$ cat config.mk
export PLATFORM = asap7
export DESIGN_NAME = rfphoenix_dc_fill_ctrl
export DESIGN_NICKNAME = d
export VERILOG_FILES = /design/src/rtl/rfphoenix_dc_fill_ctrl_pkg.sv /design/src/rtl/rfphoenix_dc_victim.sv /design/src/rtl/rfphoenix_dc_fill_ctrl.sv
export SDC_FILE = /design/constraint.sdc
export NUM_CORES = 2
export LEC_CHECK = 0
export BUFFER_PORTS_ARGS = -buffer_cell BUFx2_ASAP7_75t_R
export CORE_MARGIN = 2.5
export CORE_UTILIZATION = 62
export CORNER = TC
export CTS_BUF_LIST = BUFx16f_ASAP7_75t_R
export DETAILED_ROUTE_END_ITERATION = 10
export PLACE_DENSITY = 0.82
export SLEW_MARGIN = 20
export SYNTH_ARGS = -nofsm -noshare
export SYNTH_HDL_FRONTEND = slang
export SYNTH_SLANG_ARGS = --single-unit
export TNS_END_PERCENT = 100
$ cat constraint.sdc
# times in ps, capacitances in fF
create_clock -name i_clk -period 460 [get_ports i_clk]
set_input_delay 92 -clock i_clk [delete_from_list [all_inputs] [get_ports i_clk]]
set_output_delay 92 -clock i_clk [all_outputs]
set_load 2 [all_outputs]
$ cat src/rtl/rfphoenix_dc_fill_ctrl_pkg.sv
// Shared constants and types for the data-cache fill sequencer.
package rfphoenix_dc_fill_ctrl_pkg;

   typedef logic [31:0] Address;

   localparam int unsigned DC_LINES  = 256;
   localparam int unsigned DC_WAYS   = 4;
   localparam int unsigned DC_LOBIT  = 6;
   localparam int unsigned DC_TAGBIT = 14;
   localparam int unsigned DC_BEATS  = 4;

   localparam int unsigned DC_NW    = $clog2(DC_LINES);
   localparam int unsigned DC_WW    = $clog2(DC_WAYS);
   localparam int unsigned DC_BW    = $clog2(DC_BEATS);
   localparam int unsigned DC_TAGW  = $bits(Address) - DC_TAGBIT;
   localparam int unsigned DC_LINEW = $bits(Address) - DC_LOBIT;

   typedef logic [2:0] dc_fill_state_t;

   localparam dc_fill_state_t ST_IDLE      = 3'd0;
   localparam dc_fill_state_t ST_LOOKUP    = 3'd1;
   localparam dc_fill_state_t ST_FILL_REQ  = 3'd2;
   localparam dc_fill_state_t ST_FILL_DATA = 3'd3;
   localparam dc_fill_state_t ST_TAG_UPD   = 3'd4;

endpackage

$ cat src/rtl/rfphoenix_dc_victim.sv
// Victim way select: lowest invalid way, otherwise the round-robin pointer.
module rfphoenix_dc_victim
   import rfphoenix_dc_fill_ctrl_pkg::*;
(
   input  logic [DC_WAYS-1:0] i_valid,
   input  logic [DC_WW-1:0]   i_rr,
   output logic [DC_WW-1:0]   o_victim
);

   always_comb begin
      o_victim = i_rr;
      for (int w = DC_WAYS - 1; w >= 0; w--) begin
         if (!i_valid[w]) o_victim = DC_WW'(w);
      end
   end

endmodule

$ cat src/rtl/rfphoenix_dc_fill_ctrl.sv
// Data-cache lookup/fill sequencer: tag compare, victim select, line burst, tag write, replay.
module rfphoenix_dc_fill_ctrl
   import rfphoenix_dc_fill_ctrl_pkg::*;
(
   input  logic                            i_clk,
   input  logic                            i_rst,
   input  logic                            i_req,
   input  Address                          i_req_adr,
   output logic                            o_rdy,
   output logic                            o_done,
   output logic [DC_WW-1:0]                o_done_way,
   output logic                            o_err,
   input  logic                            i_inv_all,
   output logic [DC_NW-1:0]                o_tag_ndx,
   input  logic [DC_WAYS-1:0][DC_TAGW-1:0] i_tag_in,
   output logic                            o_tag_wr,
   output Address                          o_tag_wadr,
   output logic [DC_WW-1:0]                o_tag_way,
   output logic                            o_mem_req,
   output Address                          o_mem_adr,
   input  logic                            i_mem_ack,
   input  logic                            i_mem_rdy,
   input  logic                            i_mem_err,
   output logic                            o_dat_wr,
   output logic [DC_WW-1:0]                o_dat_way,
   output logic [DC_BW-1:0]                o_dat_beat
);

   localparam logic [DC_BW-1:0] LAST_BEAT = DC_BW'(DC_BEATS - 1);

   dc_fill_state_t                  r_state;
   logic [DC_LINEW-1:0]             r_line;
   logic [DC_WW-1:0]                r_victim;
   logic [DC_BW-1:0]                r_beat;
   logic [DC_WW-1:0]                r_rr;
   logic                            r_done;
   logic [DC_WW-1:0]                r_done_way;
   logic                            r_err;
   logic                            r_inv_pend;
   logic [DC_WAYS-1:0][DC_LINES-1:0] r_valid;

   logic                w_idle;
   logic                w_rdy;
   logic                w_take;
   logic [DC_NW-1:0]    w_ndx_q;
   logic [DC_TAGW-1:0]  w_tag_q;
   logic [DC_WAYS-1:0]  w_vld;
   logic [DC_WAYS-1:0]  w_hit;
   logic [DC_WW-1:0]    w_hit_way;
   logic [DC_WW-1:0]    w_victim;
   Address              w_line_adr;
   logic                w_unused_lo;

   assign w_unused_lo = ^i_req_adr[DC_LOBIT-1:0];

   assign w_idle     = (r_state == ST_IDLE);
   // A deferred invalidate costs one idle cycle in which no request is taken.
   assign w_rdy      = w_idle & ~r_inv_pend;
   assign w_take     = i_req & w_rdy;
   assign w_ndx_q    = r_line[DC_NW-1:0];
   assign w_tag_q    = r_line[DC_LINEW-1:DC_TAGBIT-DC_LOBIT];
   assign w_line_adr = {r_line, {DC_LOBIT{1'b0}}};

   always_comb begin
      w_hit_way = '0;
      for (int w = 0; w < DC_WAYS; w++) begin
         w_vld[w] = r_valid[w][w_ndx_q];
         w_hit[w] = w_vld[w] & (i_tag_in[w] == w_tag_q);
      end
      for (int w = DC_WAYS - 1; w >= 0; w--) begin
         if (w_hit[w]) w_hit_way = DC_WW'(w);
      end
   end

   rfphoenix_dc_victim u_victim (
      .i_valid  (w_vld),
      .i_rr     (r_rr),
      .o_victim (w_victim)
   );

   always_ff @(posedge i_clk) begin
      if (i_rst) begin
         r_state    <= ST_IDLE;
         r_line     <= '0;
         r_victim   <= '0;
         r_beat     <= '0;
         r_rr       <= '0;
         r_done     <= 1'b0;
         r_done_way <= '0;
         r_err      <= 1'b0;
         r_inv_pend <= 1'b0;
         r_valid    <= '0;
      end else begin
         r_done <= 1'b0;
         r_err  <= 1'b0;
         if (i_inv_all && !w_idle) r_inv_pend <= 1'b1;
         case (r_state)
            ST_IDLE: begin
               if (r_inv_pend || i_inv_all) r_valid <= '0;
               r_inv_pend <= 1'b0;
               if (w_take) begin
                  r_line  <= i_req_adr[$bits(Address)-1:DC_LOBIT];
                  r_state <= ST_LOOKUP;
               end
            end
            ST_LOOKUP: begin
               if (|w_hit) begin
                  r_done     <= 1'b1;
                  r_done_way <= w_hit_way;
                  r_state    <= ST_IDLE;
               end else begin
                  r_victim <= w_victim;
                  r_rr     <= r_rr + 1'b1;
                  r_state  <= ST_FILL_REQ;
               end
            end
            ST_FILL_REQ: begin
               if (i_mem_err) begin
                  r_err   <= 1'b1;
                  r_state <= ST_IDLE;
               end else if (i_mem_ack) begin
                  r_beat  <= '0;
                  r_state <= ST_FILL_DATA;
               end
            end
            ST_FILL_DATA: begin
               if (i_mem_err) begin
                  r_err   <= 1'b1;
                  r_state <= ST_IDLE;
               end else if (i_mem_rdy) begin
                  r_beat <= r_beat + 1'b1;
                  if (r_beat == LAST_BEAT) r_state <= ST_TAG_UPD;
               end
            end
            ST_TAG_UPD: begin
               r_valid[r_victim][w_ndx_q] <= 1'b1;
               r_state                    <= ST_LOOKUP;
            end
            default: r_state <= ST_IDLE;
         endcase
      end
   end

   // Index is held outside IDLE so the registered tag read stays stable.
   assign o_tag_ndx  = w_idle ? i_req_adr[DC_LOBIT +: DC_NW] : w_ndx_q;
   assign o_rdy      = w_rdy;
   assign o_done     = r_done;
   assign o_done_way = r_done_way;
   assign o_err      = r_err;
   assign o_tag_wr   = (r_state == ST_TAG_UPD);
   assign o_tag_wadr = w_line_adr;
   assign o_tag_way  = r_victim;
   assign o_mem_req  = (r_state == ST_FILL_REQ);
   assign o_mem_adr  = w_line_adr;
   assign o_dat_wr   = (r_state == ST_FILL_DATA) & i_mem_rdy;
   assign o_dat_way  = r_victim;
   assign o_dat_beat = r_beat;

endmodule

# After elaboration in Yosys (flattened, before gate mapping)
# Cells that the tools add are included.
# totals
in_bits,111
register_bits,1064
word_cells,106
output_inout_bits,86
# classes
n_reduce_logical,19
bitwise,12
n_mux,38
n_eq_ne,18
add_sub_neg,2
n_lt_le_gt_ge,4
# op_table
operator,count
$pmux 1024 s2,1
$mux 1024,1
$or 1024x1024->1024,1
$demux 256 s2,1
$mux 256,1
$eq 18x18->1,4
$bmux 1 s8,4
$mux 2,13
$mux 3,6
$pmux 3 s5,1
$lt 8x9->1 const B,1
$demux 1 s8,1
$ge 8x1->1 const B,1
$mux 8,1
$reduce_and 2->1,4
$reduce_or 2->1,4
$and 1x1->1,7
$mux 1,7
$eq 3x2->1 const B,2
$ne 2x1->1 const B,3
$ne 2x2->1 const B,3
$ne 3x3->1 const B,2
$reduce_and 5->1,1
$add 2x1->2 const B,2
other kinds (15),21

# Logic depth before layout (Yosys ltp)
# logic_depth
ltp_word,8
ltp_mapped,13
ltp_nobuf,10

# Hierarchy
# Synthesis repeated with hierarchy kept, for this count alone.
# unflattened
cells_unflattened,5838
area_unflattened_um2,761.266
# modules_own_cells
module,instances,area_each_um2,cells_each,seq_area_each_um2
rfphoenix_dc_fill_ctrl,1,760.755,5832,310.262
rfphoenix_dc_victim,1,0.510,6,0.000

# Worst setup path after synthesis
# Ideal clock, no wire load.
# synth_timing
kind,input -> register
from,in i_tag_in[14] (netlist bit)
to,reg r_victim[0] (netlist: o_dat_way[0])
setup_slack_ps,21.7
n_path_buf,0
setup_ps,20.4
stages,10
required_ps,439.6
t_arrival_ps,417.9
path_cell_list,XNOR2x2 -> OR4x1 -> OR5x1 -> OR5x1 -> OR4x1 -> NOR2x1 -> AO32x1 -> OR5x1 -> OR2x2 -> AO32x1
# synth_via
elab_chain_len,5
# synth_lines
item,line,source
start: declaration,rfphoenix_dc_fill_ctrl.sv:15,"input logic [DC_WAYS-1:0][DC_TAGW-1:0] i_tag_in,"
$eq 18x18->1,rfphoenix_dc_fill_ctrl.sv:68,w_hit[w] = w_vld[w] & (i_tag_in[w] == w_tag_q);
$and 1x1->1,rfphoenix_dc_fill_ctrl.sv:68,
$reduce_or 4->1,rfphoenix_dc_fill_ctrl.sv:107,if (|w_hit) begin
$not 1->1 (no source line),n/a,
$reduce_and 2->1 (no source line),n/a,
end signal: assignment,rfphoenix_dc_fill_ctrl.sv:112,r_victim <= w_victim;
end: declaration,rfphoenix_dc_fill_ctrl.sv:33,logic [DC_WW-1:0] r_victim;
# Every way passes these cells.
# A chain may end at the register's enable or synchronous reset.

# Worst setup path after layout
# layout_timing
from,reg r_line[1]
to,reg r_victim[0] (netlist: o_dat_way[0])
# layout_via
elab_chain_len,6
elab_cells_between_ends,19
classes_between,mux: 12; bitwise: 5; reduce/logical: 2
# layout_lines
item,line,source
start: declaration,rfphoenix_dc_fill_ctrl.sv:32,logic [DC_LINEW-1:0] r_line;
start signal: assignment,rfphoenix_dc_fill_ctrl.sv:102,r_line <= i_req_adr[$bits(Address)-1:DC_LOBIT];
$bmux 1 s8,rfphoenix_dc_fill_ctrl.sv:67,w_vld[w] = r_valid[w][w_ndx_q];
$mux 1 (implied by the code),rfphoenix_dc_fill_ctrl.sv:67,
$mux 2 or $and 1x1->1 (tied branches),"rfphoenix_dc_victim.sv:13, rfphoenix_dc_fill_ctrl.sv:68",
$mux 2 or $reduce_or 4->1 (tied branches),"rfphoenix_dc_victim.sv:13, rfphoenix_dc_fill_ctrl.sv:107",
$mux 2 or $not 1->1 (tied branches),n/a,
$mux 2 or $reduce_and 2->1 (tied branches),n/a,
# Several ways; a longest one is shown, not always the timed one. The select of a mux whose other input is x is not followed.

==> out/metrics.json <==
{
  "detailed_routing": {
    "dr.first_iter.drc_count": 1256,
    "drt_pass1_iterations": 6,
    "route.vias.total": 53400,
    "detail_route.wirelength_um": 18300,
    "wl_m3_um": 8830,
    "wirelength_m2_um": 6310,
    "vias_per_cell": 8.64,
    "maxUsedRoutingLayer": "M7",
    "drcViolationCount": 0,
    "routedWlPerCell_um": 2.95,
    "wl_m4_um": 2650,
    "route.antenna.remaining_nets": 0
  },
  "floorplan": {
    "die_area_um2": 1580,
    "die_width_um": 39.8,
    "core_area_um2": 1200,
    "initial_utilization_pct": 62.4,
    "rows": 128,
    "floorplan.io_pins": 197,
    "die_h_um": 39.8
  },
  "global_route": {
    "track_usage_pct": 13.3,
    "grt_max_degree": 99,
    "grt_pass1_wl_um": 26700,
    "overflow": 0,
    "grt_pass1_vias": 46300
  },
  "timing": {
    "timing.final.crit_period_ps": 505,
    "hold_violation_total_from_the_final_report": 0,
    "timing_max_transition_violations_final": 0,
    "rsz0062_at_grt": "yes",
    "achievable-frequency_mhz": 1980,
    "maxSlewHeadroom_pct": 5.94,
    "final_clock_period_utilization_by_the_worst_path_pct": 110,
    "holdWs_ps": 27.7,
    "worst_slack_ps": -45.3,
    "tightestPinTransition_ps": 301,
    "final_clock_skew_ps": 10.8,
    "setup_viol": 8
  },
  "clock_tree": {
    "clock_path_buffers": 3,
    "cts_inserted_buffers": 54,
    "level_count_of_the_clock_h_tree": 2,
    "tritoncts_clock_tree": "done",
    "clk_latency_ps": 91,
    "clkSlewWorstSetupHoldPaths_ps": 19,
    "root_buffer": "BUFx16f_ASAP7_75t_R",
    "cts.sinks": 1064
  },
  "power": {
    "power.total_uw": 7840,
    "power.ir.vdd_worst_uv": 5200,
    "cellLeakagePower_uw": 0.804,
    "power_density_nw_per_um2": 9870
  },
  "critical_path": {
    "timing_worst_setup_path_type": "reg2reg",
    "timing.critical_path.required_ps": 547,
    "startpoint_type": "flip-flop",
    "critPathArrivalTime_ps": 592,
    "kind_of_capture_point_of_the_worst_setup_path": "flip-flop",
    "timing.critical_path.fanout_max": 81
  },
  "yosys": {
    "ys.warnings.count": 1,
    "syn-cell-area_um2": 749,
    "asyncSetResetFlopFracSynth_pct": 0,
    "synth_adder_area_share_pct": 0,
    "synth.most_common_cell": "DFFHQNx1_ASAP7_75t_R",
    "postSynth.topFlopCell": "DFFHQNx1_ASAP7_75t_R",
    "syn_area_per_cell_um2": 0.129,
    "synthCells": 5823,
    "yosys.area_share.simple_pct": 21.8,
    "number_of_storage_elements_in_the_synthesis_netlist": 1064,
    "post_synth_xor_area_fraction_pct": 1.41,
    "synth.top_cells.by_count": "1064 x DFFHQNx1_ASAP7_75t_R, 1001 x OA21x2_ASAP7_75t_R, 973 x NOR2x1_ASAP7_75t_R",
    "synth.top_cell.area_share_pct": 41.4,
    "synth.distinct_cells": 38,
    "synth.area.top_cells": "DFFHQNx1_ASAP7_75t_R 41%, OA21x2_ASAP7_75t_R 14%, NOR2x1_ASAP7_75t_R 11%",
    "synth_compound_area_share_pct": 27.0,
    "synth_comb_area_leader": "compound AO/OA/AOI/OAI gates",
    "synthDominantAreaCellType": "DFFHQNx1_ASAP7_75t_R",
    "ys_seq_area_share_pct": 41.4
  },
  "final_layout": {
    "final_nets": 5926,
    "finish.instance_area_um2": 794,
    "drive_above_1_share_pct": 40.7,
    "utilization_pct": 66.2,
    "flow.area_growth_from_synthesis_pct": 6.05,
    "insertedDiodeCount": 0
  },
  "place": {
    "dp_worst_setup_slack_ps": -40.2,
    "placement.cell_area_um2": 762,
    "port_buffers": 178,
    "routabilityCongestion": 0.639,
    "dp.final_hpwl_um": 11500
  },
  "job": {
    "max-cap-violations": 0
  },
  "status": {
    "failed_checks": "negative setup slack",
    "result_of_the_run": "finished with violations"
  },
  "hold_path": {
    "worst_hold_path_type": "in2reg"
  }
}
==> where the power goes <==
part	switching (uW)	total, uW	internal, uW	leakage, uW
registers	38.9	2830	2790	0.233
clock network	968	1890	922	0.0330
logic	1780	3120	1330	0.538
==> registers in the layout (all words and copies together), names as in the netlist <==
| name | count |
|---|---|
| o_err | 1 |
| r_valid | 1024 |
| o_done | 1 |
| o_dat_way | 2 |
| r_rr | 2 |
| r_state | 3 |
| o_dat_beat | 2 |
| o_done_way | 2 |
| r_inv_pend | 1 |
| r_line | 26 |
==> final cells by class <==
type	instances	area (um^2)
Multi-Input combinational cell	3754	377
Timing Repair Buffer	496	56.5
Tap cell	321	9.36
Inverter	433	19.3
Tie cell	12	0.525
Fill cell	5793	406
Sequential cell	1064	310
Clock inverter	41	2.52
Clock buffer	60	19.2
==> critical path, stage by stage, from the launching register on <==
cell and delay [ps]:
DFFHQNx3_ASAP7_75t_R 85, BUFx12f_ASAP7_75t_R 30, BUFx12f_ASAP7_75t_R 25, OA211x2_ASAP7_75t_R 58, OA33x2_ASAP7_75t_R 46, AO21x1_ASAP7_75t_R 23
AND2x2_ASAP7_75t_R 21, AND4x1_ASAP7_75t_R 15, AO32x1_ASAP7_75t_R 34, OR5x1_ASAP7_75t_R 54, OR2x2_ASAP7_75t_R 36, AO32x1_ASAP7_75t_R 34
==> path summary, 6_finish.rpt <==
check,from,to,slack (ps),depth (start not counted)
max,r_line[1]$_SDFFE_PP0P_,o_dat_way[0]$_SDFFE_PP0P_,-45,11
min,i_mem_err,o_err$_SDFF_PP0_,28,2
max reg2reg,r_line[1]$_SDFFE_PP0P_,o_dat_way[0]$_SDFFE_PP0P_,-45,11
min reg2reg,r_valid[34]$_SDFFE_PP0P_,r_valid[34]$_SDFFE_PP0P_,53,1
==> layer usage <==
layer | track usage, % | vias to the layer above
M1 | - | 19500
M6 | 0 | 2
M2 | 31.8 | 29400
M4 | 3.02 | 354
M5 | 2.27 | 6
M7 | 0.0456 | -
M3 | 27.3 | 4136
==> kinds of logic after synthesis <==
logic type             count (synthesis)
AND/OR/NAND/NOR                     1851
AO/OA/AOI/OAI                       1837
flip-flops                          1064
buffers and inverters               1004
XOR/XNOR                              66
other                                  1
==> cell usage in the layout, fill, tap and decap left out, types with 5 or more instances in the layout <==
master,n
AO21x1_ASAP7_75t_R,91
AO21x2_ASAP7_75t_R,7
AND5x1_ASAP7_75t_R,23
AO222x2_ASAP7_75t_R,24
BUFx6f_ASAP7_75t_R,102
AND3x1_ASAP7_75t_R,8
OR4x1_ASAP7_75t_R,20
AO33x2_ASAP7_75t_R,16
XOR2x2_ASAP7_75t_R,48
BUFx2_ASAP7_75t_R,178
OAI21x1_ASAP7_75t_R,101
OR3x1_ASAP7_75t_R,154
AND2x2_ASAP7_75t_R,38
TIELOx1_ASAP7_75t_R,12
BUFx10_ASAP7_75t_R,6
BUFx16f_ASAP7_75t_R,63
AND4x1_ASAP7_75t_R,20
XNOR2x2_ASAP7_75t_R,18
BUFx12f_ASAP7_75t_R,37
AOI21x1_ASAP7_75t_R,67
INVx2_ASAP7_75t_R,19
NAND2x1_ASAP7_75t_R,485
OA211x2_ASAP7_75t_R,416
DFFHQNx1_ASAP7_75t_R,1062
NOR2x1_ASAP7_75t_R,973
AO32x1_ASAP7_75t_R,5
OR2x2_ASAP7_75t_R,119
OA33x2_ASAP7_75t_R,96
BUFx3_ASAP7_75t_R,152
OR5x1_ASAP7_75t_R,6
INVx1_ASAP7_75t_R,439
BUFx4f_ASAP7_75t_R,12
INVx3_ASAP7_75t_R,11
OA21x2_ASAP7_75t_R,1001
==> repair_timing <==
item                                    4_1_cts  5_1_grt
setup buffers                                 8        0
resized for setup                           105       15
pin swaps                                     7       11
hold buffers                                  0        0
endpoints found under the setup margin        8        9
gates cloned                                 26        0
==> metrics by stage <==
stage	std cells	TNS [ps]
floorplan	5834	0
global placement	6046	-223
detailed placement	6046	-252
CTS	6181	-159
global route	6181	-278
finish	6181	-259
Note: power is estimated with default switching activity, not from simulation.
